## src/rtl/spart_pkg.sv

```systemverilog
// ---------------------------------------------------------------------------
// spart_pkg : shared states, bus addresses and defaults for the SPART sequencer
// Rev 1.0
// ---------------------------------------------------------------------------
`default_nettype none

package spart_pkg;

  typedef enum logic [2:0] {
    CFG_LO = 3'd0,
    CFG_HI = 3'd1,
    IDLE   = 3'd2,
    RD     = 3'd3,
    WR     = 3'd4,
    HOLD   = 3'd5
  } state_t;

  localparam logic [1:0]  ADDR_DATA = 2'b00;
  localparam logic [1:0]  ADDR_STAT = 2'b01;
  localparam logic [1:0]  ADDR_DBL  = 2'b10;
  localparam logic [1:0]  ADDR_DBH  = 2'b11;

  localparam int          BYTE_W           = 8;
  localparam logic [15:0] BAUD_DIV_DEFAULT = 16'd325;

endpackage

`default_nettype wire

```

## src/rtl/spart_tx_fifo.sv

```systemverilog
// ---------------------------------------------------------------------------
// spart_tx_fifo : synchronous byte FIFO with wrapping pointers and occupancy count
// Rev 1.0
// ---------------------------------------------------------------------------
`default_nettype none

module spart_tx_fifo
  import spart_pkg::*;
#(
  parameter int TX_DEPTH = 4
) (
  input  logic              clk,
  input  logic              rst,
  input  logic              push,
  input  logic [BYTE_W-1:0] din,
  input  logic              pop,
  output logic              full,
  output logic              empty,
  output logic [BYTE_W-1:0] head
);

  localparam int PW = $clog2(TX_DEPTH);

  logic [BYTE_W-1:0] mem [TX_DEPTH];
  logic [PW-1:0]     wr_ptr;
  logic [PW-1:0]     rd_ptr;
  logic [PW:0]       count;
  logic              do_push;
  logic              do_pop;

  assign full    = (count == (PW+1)'(TX_DEPTH));
  assign empty   = (count == '0);
  assign do_push = push && !full;
  assign do_pop  = pop && !empty;
  assign head    = mem[rd_ptr];

  always_ff @(posedge clk or negedge rst) begin
    if (!rst) begin
      wr_ptr <= '0;
      rd_ptr <= '0;
      count  <= '0;
    end else begin
      if (do_push) wr_ptr <= wr_ptr + 1'b1;
      if (do_pop)  rd_ptr <= rd_ptr + 1'b1;
      count <= count + (PW+1)'(do_push) - (PW+1)'(do_pop);
    end
  end

  // Storage needs no reset: occupancy alone decides what is readable.
  always_ff @(posedge clk) begin
    if (do_push) mem[wr_ptr] <= din;
  end

endmodule

`default_nettype wire

```

## src/rtl/spart_io_sched.sv

```systemverilog
// ---------------------------------------------------------------------------
// spart_io_sched : SPART bus sequencer (baud setup, RX reads, queued TX writes)
// Rev 1.0
// ---------------------------------------------------------------------------
`default_nettype none

module spart_io_sched
  import spart_pkg::*;
#(
  parameter logic [15:0] BAUD_DIV = BAUD_DIV_DEFAULT,
  parameter int          TX_DEPTH = 4,
  parameter int          HOLD_CYC = 2
) (
  input  logic       clk,
  input  logic       rst,
  input  logic       cfg_req,
  input  logic       rda,
  input  logic       tbr,
  output logic       iocs,
  output logic       iorw,
  output logic [1:0] ioaddr,
  output logic [7:0] db_out,
  output logic       db_oe,
  input  logic [7:0] db_in,
  input  logic [7:0] tx_byte,
  input  logic       tx_valid,
  output logic       tx_ready,
  output logic [7:0] rx_byte,
  output logic       rx_valid,
  output logic       cfg_done,
  output logic [7:0] rda_stuck_cnt
);

  localparam int HW = $clog2(HOLD_CYC + 1);

  state_t        state;
  state_t        state_nxt;
  logic [HW-1:0] hold_cnt;
  logic          after_rd;
  logic          iocs_dec;
  logic          db_oe_dec;
  logic          fifo_pop;
  logic          fifo_full;
  logic          fifo_empty;
  logic [7:0]    fifo_head;

  spart_tx_fifo #(.TX_DEPTH(TX_DEPTH)) u_fifo (
    .clk   (clk),
    .rst   (rst),
    .push  (tx_valid),
    .din   (tx_byte),
    .pop   (fifo_pop),
    .full  (fifo_full),
    .empty (fifo_empty),
    .head  (fifo_head)
  );

  assign tx_ready = !fifo_full;

  // Strobes are qualified by rst so the bus is released the moment reset falls.
  assign iocs  = iocs_dec && rst;
  assign db_oe = db_oe_dec && rst;

  always_ff @(posedge clk or negedge rst) begin
    if (!rst) state <= CFG_LO;
    else      state <= state_nxt;
  end

  always_comb begin
    state_nxt = state;
    iocs_dec  = 1'b0;
    iorw      = 1'b1;
    ioaddr    = ADDR_STAT;
    db_out    = 8'h00;
    db_oe_dec = 1'b0;
    fifo_pop  = 1'b0;
    case (state)
      CFG_LO: begin
        iocs_dec  = 1'b1;
        iorw      = 1'b0;
        ioaddr    = ADDR_DBL;
        db_out    = BAUD_DIV[7:0];
        db_oe_dec = 1'b1;
        state_nxt = CFG_HI;
      end
      CFG_HI: begin
        iocs_dec  = 1'b1;
        iorw      = 1'b0;
        ioaddr    = ADDR_DBH;
        db_out    = BAUD_DIV[15:8];
        db_oe_dec = 1'b1;
        state_nxt = IDLE;
      end
      IDLE: begin
        if (cfg_req)                             state_nxt = CFG_LO;
        else if (cfg_done && rda)                state_nxt = RD;
        else if (cfg_done && tbr && !fifo_empty) state_nxt = WR;
      end
      RD: begin
        iocs_dec  = 1'b1;
        ioaddr    = ADDR_DATA;
        state_nxt = HOLD;
      end
      WR: begin
        iocs_dec  = 1'b1;
        iorw      = 1'b0;
        ioaddr    = ADDR_DATA;
        db_out    = fifo_head;
        db_oe_dec = 1'b1;
        fifo_pop  = 1'b1;
        state_nxt = HOLD;
      end
      HOLD: begin
        if (hold_cnt == '0) state_nxt = IDLE;
      end
      default: state_nxt = CFG_LO;
    endcase
  end

  always_ff @(posedge clk or negedge rst) begin
    if (!rst) begin
      rx_byte       <= 8'h00;
      rx_valid      <= 1'b0;
      cfg_done      <= 1'b0;
      rda_stuck_cnt <= 8'h00;
      hold_cnt      <= '0;
      after_rd      <= 1'b0;
    end else begin
      rx_valid <= (state == RD);
      if (state == RD) rx_byte <= db_in;

      if (state == CFG_HI)                cfg_done <= 1'b1;
      else if (state == IDLE && cfg_req)  cfg_done <= 1'b0;

      if (state == RD || state == WR) begin
        hold_cnt <= HW'(HOLD_CYC - 1);
        after_rd <= (state == RD);
      end else if (state == HOLD && hold_cnt != '0) begin
        hold_cnt <= hold_cnt - 1'b1;
      end

      // rda still high once status has settled after a read means the
      // receiver is producing faster than it is being drained.
      if (state == HOLD && hold_cnt == '0 && after_rd && rda &&
          rda_stuck_cnt != 8'hFF)
        rda_stuck_cnt <= rda_stuck_cnt + 8'd1;
    end
  end

endmodule

`default_nettype wire

```

## config.mk

```make
export PLATFORM = asap7
export DESIGN_NAME = spart_io_sched
export DESIGN_NICKNAME = d
export VERILOG_FILES = /design/src/rtl/spart_pkg.sv /design/src/rtl/spart_tx_fifo.sv /design/src/rtl/spart_io_sched.sv
export SDC_FILE = /design/constraint.sdc
export NUM_CORES = 1
export LEC_CHECK = 0
export ABC_AREA = 0
export BUFFER_PORTS_ARGS = -buffer_cell BUFx4_ASAP7_75t_R
export CORE_UTILIZATION = 62
export CORNER = TC
export CTS_CLUSTER_DIAMETER = 10
export DETAILED_ROUTE_END_ITERATION = 10
export PLACE_DENSITY_LB_ADDON = 0.05
export SETUP_SLACK_MARGIN = 5.0
export SYNTH_ARGS = -nofsm -noshare
export SYNTH_HDL_FRONTEND = slang
export SYNTH_SLANG_ARGS = --single-unit
export TNS_END_PERCENT = 20
```

## constraint.sdc

```tcl
# times in ps, capacitances in fF
create_clock -name clk -period 620 [get_ports clk]
set_input_delay 93 -clock clk [delete_from_list [all_inputs] [get_ports clk]]
set_output_delay 93 -clock clk [all_outputs]
set_load 5 [all_outputs]
```

# Word-level counts from Yosys, hierarchy flattened
# Memory sizes are Yosys's and may differ from the RTL's.
# Index checks and enable logic that the tools add are counted.
# W data, S select, Z words.
dict set report classes {
  n_addsub 6
  eq_ne 9
  mux 17
  n_reduce_logical 26
}
# operator n
set op_table {}
lappend op_table {{$pmux W8 S3} 1}
lappend op_table {{$pmux W3 S5} 1}
lappend op_table {{$logic_and A1 B1 Y1} 13}
lappend op_table {{$mux W3} 4}
lappend op_table {{$eq A3 B3 Y1 const B} 3}
lappend op_table {{$add A8 B1 Y8 const B} 1}
lappend op_table {{$mux W1} 8}
lappend op_table {{$ne A8 B8 Y1 const B} 1}
lappend op_table {{$eq A3 B2 Y1 const B} 2}
lappend op_table {{$logic_not A3 Y1} 2}
lappend op_table {{$pmux W2 S3} 1}
lappend op_table {{$reduce_bool A2 Y1} 3}
lappend op_table {{$add A2 B1 Y2 const B} 2}
lappend op_table {{$mux W2} 2}
lappend op_table {{$ne A4 B4 Y1 const B} 1}
lappend op_table {{$reduce_or A4 Y1} 1}
lappend op_table {{$add A3 B1 Y3} 1}
lappend op_table {{$eq A3 B1 Y1 const B} 1}
lappend op_table {{$reduce_or A3 Y1} 1}
lappend op_table {{$sub A3 B1 Y3} 1}
lappend op_table {{$logic_not A1 Y1} 2}
lappend op_table {{$logic_not A2 Y1} 1}
lappend op_table {{$ne A2 B2 Y1 const B} 1}
lappend op_table {{$reduce_and A2 Y1} 1}
lappend op_table {{other kinds (3)} 3}
dict set report word_totals {
  register_bits 31
  ram_bits 32
  in_bits 22
  output_inout_bits 32
  wordCells 69
  mem_count 1
}
# name words width rd rd_clocked_by_memory_dff wr line
set mem_list {}
lappend mem_list {u_fifo.mem 4 8 1 0 1 spart_tx_fifo.sv:24} ;# logic [BYTE_W-1:0] mem [TX_DEPTH];

# Logic depth before layout (Yosys ltp)
# Gate-level depths: netlist (run 1).
dict set report depth {
  word_depth 7
  mapped_depth 9
}

# Cells and area by module
# From an unflattened synthesis (run 1), not the netlist that was laid out.
dict set report hier_totals {
  cells_unflattened 354
  area_unflattened_um2 47.050
}
# module instances cells_each area_each_um2 seq_area_each_um2
set by_module_without_submodules {}
lappend by_module_without_submodules {spart_tx_fifo 1 212 28.037 11.985}
lappend by_module_without_submodules {spart_io_sched 1 142 19.012 9.098}

# Worst setup path before layout (run 1)
# No wires, ideal clock.
dict set report synth_timing {
  kind {register to register}
  start {register state[0]}
  end {register u_fifo.count[2]}
  setup_time_ps 19.0
  arrival_time_ps 286.2
  slack_ps 314.8
  path_stages_with_launch 9
  path_buffers 1
  path_cell_list {DFFASRHQNx1 INVx1 OR5x1 BUFx2 OAI21x1 AND2x2 FAx1 XNOR2x2 XNOR2x2}
}
dict set report synth_between {
  elab_chain_len 4
}
# element line
set synth_rtl {}
lappend synth_rtl {{start, declared} spart_io_sched.sv:36} ;# state_t state;
lappend synth_rtl {{start signal, assigned} spart_io_sched.sv:66} ;# else state <= state_nxt;
lappend synth_rtl {{$eq A3 B3 Y1} spart_io_sched.sv:77} ;# case (state)
lappend synth_rtl {{$mux W1} spart_io_sched.sv:77}
lappend synth_rtl {{$logic_and A1 B1 Y1} spart_tx_fifo.sv:34} ;# assign do_pop = pop && !empty;
lappend synth_rtl {{$sub A3 B1 Y3} spart_tx_fifo.sv:45} ;# count <= count + (PW+1)'(do_push) - (PW+1)'(do_pop);
lappend synth_rtl {{end signal, assigned} spart_tx_fifo.sv:45}
lappend synth_rtl {{end, declared} spart_tx_fifo.sv:27} ;# logic [PW:0] count;
# No other way between the ends.
# A chain may end at the register's enable or synchronous reset.

# Worst setup path in the final report (run 1)
dict set report layout_timing {
  start {register u_fifo.rd_ptr[0]}
  end {output db_out[5]}
}
dict set report layout_between {
  elab_chain_len 2
}
# element line
set layout_rtl {}
lappend layout_rtl {{start, declared} spart_tx_fifo.sv:26} ;# logic [PW-1:0] rd_ptr;
lappend layout_rtl {{start signal, assigned} spart_tx_fifo.sv:44} ;# if (do_pop) rd_ptr <= rd_ptr + 1'b1;
lappend layout_rtl {{$mem_v2 Z4 W8} -}
lappend layout_rtl {{$pmux W8 S3} spart_io_sched.sv:77}
lappend layout_rtl {{end, declared} spart_io_sched.sv:22} ;# output logic [7:0] db_out,
# No other way between the ends.

==> qor.yml, run 1 <==
status: "finished clean"
postSynth.asyncResetShare: 0.492
design.die.area_um2: 113
final_antenna_net_count: 0
clkSinkCount: 63
synth_area_um2: 46.4
m2_length_um: 313
drive_above_1_share: 0.316
antenna_cells: 0
synth_area_leaders: "DFFASRHQNx1 25%, DFFHQNx1 20%, AO21x1 8.7%"
crit_path_top_delay_cell: "INVx1"
netlist_instances: 345
worst_setup_path_start_kind: "flip-flop"
grt_max_degree: 34
ir_worst_vdd_mv: 2.51
rsz0062_at_grt: "no"
wl_m3_um: 430
clock_skew_ps: 6.62
power.density_nw_per_um2: 12800
critPathMaxFanout: 21
synth-seq-cells: 63
via_per_inst: 6.59
firstDrtPassIters: 4
die-height_um: 10.7
r2r-start: "state[2]"
cts-hold-fix-buffers: 0
place_hpwl_um: 628
cts_max_level: 3
post-route-period-util: 0.710
relSlewSlack: 0.630
crit_type: "flip-flop to output pin"
wl_per_cell_um: 1.74
critPathRequiredTime_ps: 527
cts_resized: 0
io_buffers: 53
die_x_um: 10.7
via_count: 3224
drv_cap: 0
end_kind: "output pin"
path_clk_slew_ps: 31
start_util: 0.646
slew_violations: 0
yosysTopAreaCellShare: 0.253
fin_nets: 445
synth_ff_type: "DFFHQNx1"
clk_latency_ps: 64
yosysWarningCount: 1
path_buf_inv: 3
hold_ws_ps: 35.5
max_stage_delay_ps: 69
cts_root_buffer: "BUFx2"
drc: 0
grt_pass1_vias: 3089
grt_usage: 0.0976
setup_viol: 0
drtIter0Drc: 83
rows: 31
fmax_ghz: 2.27
cpLargestDelayFamily: "buffers and inverters"
fin_crit_ps: 440
cts_made_buffers: 9
cp.arrival_ps: 347
post-synth-top-area-cell: "DFFASRHQNx1"
synthDistinctLibCells: 29
synth_seq_area_share: 0.454
tightest_slew_ps: 118
dr.max_layer_used: "M5"
leakage_nw: 41.9
postCtsSetupRepairBufs: 0
setup_tns_ps: 0
fin_total_pwr_mw: 0.704
final_common_cell: "BUFx4"
avgSynthCellArea_um2: 0.134
cts_tree: "built"
hold_viol_final: 0
io_pins: 54
worstHoldPathType: "primary input to async pin"
m4WireLength_um: 73
clk_path_buf_depth: 2
grt_pass1_wl_um: 1390
crit_chain: "BUFx3 > INVx1 > NAND2x1 > OA211x2 > OA21x2 > BUFx4"
overflow: 0
mostFrequentLayoutCells: "55 x BUFx4, 48 x INVx1, 46 x AO21x1, 32 x DFFHQNx1"
place_congestion: 0.553
crit_path_start: "u_fifo.rd_ptr[0]"
wl_um: 853
area_delta_synth_final_pct: 18.7
core_area_um2: 71.9
## through the flow
| step | cells | utilization | area [um2] | setup slack, ps |
|---|---|---|---|---|
| floorplan | 375 | - | 47.7 | 315 |
| global placement | 473 | 0.743 | 53.4 | 259 |
| detailed placement | 473 | 0.743 | 53.4 | 255 |
| CTS | 489 | 0.766 | 55.1 | 181 |
| global route | 489 | 0.766 | 55.1 | 165 |
| finish | 489 | 0.766 | 55.1 | 180 |
## synth_stat cells (7+ instances only)
| cell type | n |
|---|---|
| BUFx2 | 10 |
| OA21x2 | 13 |
| NAND2x1 | 20 |
| INVx1 | 48 |
| AND3x1 | 22 |
| DFFHQNx1 | 32 |
| OR3x1 | 9 |
| NOR2x1 | 21 |
| OA211x2 | 20 |
| DFFASRHQNx1 | 31 |
| OAI21x1 | 7 |
| AO21x1 | 46 |
| AND2x2 | 18 |
## per-layer routing
layer / up-vias / GRT usage
M2: 1723 / 0.201
M1: 1258 / -
M3: 203 / 0.204
M6: 0 / 0
M7: - / 0
M5: 0 / 0.0364
M4: 40 / 0.0350
## flip-flops by register name (all words and copies together) (netlist names)
signal,cells
u_fifo.mem,32
rda_stuck_cnt,8
rx_byte,8
state,3
u_fifo.count,3
hold_cnt,2
u_fifo.rd_ptr,2
u_fifo.wr_ptr,2
after_rd,1
cfg_done,1
rx_valid,1
## layout make-up
class	count	area [um2]
clock buffer	15	1.59
clock inverter	1	0.0729
fill	372	16.8
inverter	51	2.30
multi-input combinational	212	21.4
sequential	63	21.1
tap	62	1.81
tie	31	1.36
timing repair buffer	54	5.50
## path summary, 6_finish.rpt
check	depth (start not counted)	slack, ps	end
max	6	180	db_out[5]
min	1	36	u_fifo.wr_ptr[1]
max reg2reg	7	267	u_fifo.count[2]
min reg2reg	1	57	after_rd
max in group asynchronous	1	551	cfg_done
min in group clk	2	56	u_fifo.mem[3][4]
## logic make-up (layout without fill, tap and decap cells)
family | after synthesis | after routing | share of synthesized area
AND/OR/NAND/NOR | 107 | 107 | 0.212
AO/OA/AOI/OAI | 94 | 94 | 0.208
buffers and inverters | 69 | 121 | 0.0842
flip-flops | 63 | 63 | 0.454
XOR/XNOR | 10 | 10 | 0.0358
adder cells (fa/ha/maj) | 1 | 1 | 0.00440
other | 1 | 31 | 0.000943
## report_power, final
group          total (mW)  internal (mW)  switching (mW)
logic               0.357          0.173           0.184
clock network      0.0864         0.0438          0.0426
registers           0.261          0.211          0.0499
total               0.704          0.427           0.277
Note: power is estimated with default switching activity, not from simulation.
==> run 2: changes to the inputs <==
--- a/config.mk
+++ b/config.mk
@@ -7,7 +7,7 @@
 export LEC_CHECK = 0
 export ABC_AREA = 0
 export BUFFER_PORTS_ARGS = -buffer_cell BUFx4_ASAP7_75t_R
-export CORE_UTILIZATION = 62
+export CORE_UTILIZATION = 57
 export CORNER = TC
 export CTS_CLUSTER_DIAMETER = 10
 export DETAILED_ROUTE_END_ITERATION = 10
==> constraint.sdc (replaced) <==
# times in ps, capacitances in fF
create_clock -name clk -period 435 [get_ports clk]
set_input_delay 65.25 -clock clk [delete_from_list [all_inputs] [get_ports clk]]
set_output_delay 65.25 -clock clk [all_outputs]
set_load 5 [all_outputs]
==> run 2 against run 1 <==
Routed wire length is 2.1% lower. Worst hold slack worse by 26 ps. Setup slack worse by 130 ps. Critical path depth is 2 lower. Combinational power is 44% higher. Clock power is 26% higher. Count of clock-buffer cells in the layout is 1 lower. First-iteration DRC count is 4.8% higher. Global-route usage is 0.95 points lower. Sequential power is 41% higher. Power is 41% higher. Critical path type unchanged. Largest power group unchanged.
==> qor.yml, run 2 (synthesis gave the netlist of run 1 again) <==
drtIter0Drc: 87
grt_pass1_wl_um: 1400
cts_made_buffers: 9
power.density_nw_per_um2: 18000
largest_reg_flops: 32
fin_nets: 447
clock_skew_ps: 6.32
place_congestion: 0.540
post-route-cell-area_um2: 55.1
tightest_slew_ps: 117
die-height_um: 11.0
antenna_cells: 0
drv_cap: 0
worst_r2r_endpoint: "u_fifo.count[2]"
via_per_inst: 6.42
cts-hold-fix-buffers: 0
top_regs: "u_fifo.mem x32, rda_stuck_cnt x8, rx_byte x8"
die_x_um: 11.0
fin_total_pwr_mw: 0.990
clk_latency_ps: 62
finish.utilization: 0.690
hold_viol_final: 0
post-route-period-util: 0.887
reg2regPathDepth: 7
start_util: 0.581
place_hpwl_um: 612
status: "finished clean"
core_area_um2: 79.9
wl_per_cell_um: 1.69
via_count: 3180
fin_crit_ps: 386
worstHoldPathType: "primary input to async pin"
final_common_cell: "BUFx4"
io_buffers: 53
r2r-start: "state[2]"
top_register: "u_fifo.mem"
slew_violations: 0
cts_max_level: 3
area_delta_synth_final_pct: 18.8
grt_max_degree: 34
setup_tns_ps: 0
setup_viol: 0
firstDrtPassIters: 3
clk_path_buf_depth: 2
crit_type: "flip-flop to output pin"
rsz0062_at_grt: "no"
relSlewSlack: 0.634
fillers: 474
mostFrequentLayoutCells: "53 x BUFx4, 48 x INVx1, 46 x AO21x1, 32 x DFFHQNx1"
cts_tree: "built"
placed_cell_area_um2: 53.7
wl_um: 835
end_kind: "output pin"
fmax_ghz: 2.59
cp.arrival_ps: 321
clkSinkCount: 63
worst_setup_path_start_kind: "flip-flop"
cts_root_buffer: "BUFx2"
leakage_nw: 41.8
rows: 33
postCtsSetupRepairBufs: 0
final_antenna_net_count: 0
critPathRequiredTime_ps: 370
path_clk_slew_ps: 33
ir_worst_vdd_mv: 3.77
grt_usage: 0.0881
cts_resized: 0
drc: 0
critPathMaxFanout: 11
r2r_slack_ps: 89
grt_pass1_vias: 3116
io_pins: 54
overflow: 0
design.die.area_um2: 121
drive_above_1_share: 0.319
-- run 2: cell types whose count changed in the layout (fill, tap and decap cells not counted), sizes merged --
cell / change
BUF: +1
INV: +1
-- run 2: worst max-delay path, cell delays in order, from the launching register on --
cell and delay, ps:
DFFASRHQNx1 88, INVx2 33, AND3x1 70, OA21x2 36, BUFx4 29
-- run 2: metal layers --
metal | GRT usage | wire length [um]
M7 | 0 | 0
M2 | 0.191 | 329
M6 | 0 | 0
M4 | 0.0260 | 52
M5 | 0.0311 | 31
M3 | 0.182 | 422
-- run 2: area by class of cell --
class | count | area [um2] | area share
clock buffer | 14 | 1.28 | 0.0233
clock inverter | 2 | 0.146 | 0.00264
inverter | 51 | 2.30 | 0.0418
multi-input combinational | 212 | 21.4 | 0.387
sequential | 63 | 21.1 | 0.382
tap | 66 | 1.92 | 0.0349
tie | 31 | 1.36 | 0.0246
timing repair buffer | 56 | 5.67 | 0.103
-- run 2: worst max-delay path by stage --
| stage | endpoint | from |
|---|---|---|
| floorplan | u_fifo.count[2] | state[0] |
| global placement | u_fifo.count[2] | state[2] |
| detailed placement | u_fifo.count[2] | state[2] |
| CTS | db_out[5] | state[2] |
| global route | db_out[7] | state[2] |
| finish | db_out[7] | state[2] |
-- run 2: power breakdown --
group	switching, mW	total [mW]	internal, mW
Clock	0.0622	0.109	0.0467
Sequential	0.0670	0.367	0.300
Combinational	0.265	0.514	0.249
-- run 2: metrics by stage --
step | worst slack (ps) | hold WS [ps] | cells
3_5_place_dp | 97.6 | 56.9 | 479
6_report | 49.0 | 9.65 | 495
5_1_grt | 38.2 | 7.15 | 495
3_3_place_gp | 103 | 56.6 | 479
2_1_floorplan | 130 | 44.1 | 375
4_1_cts | 51.8 | 10.5 | 495
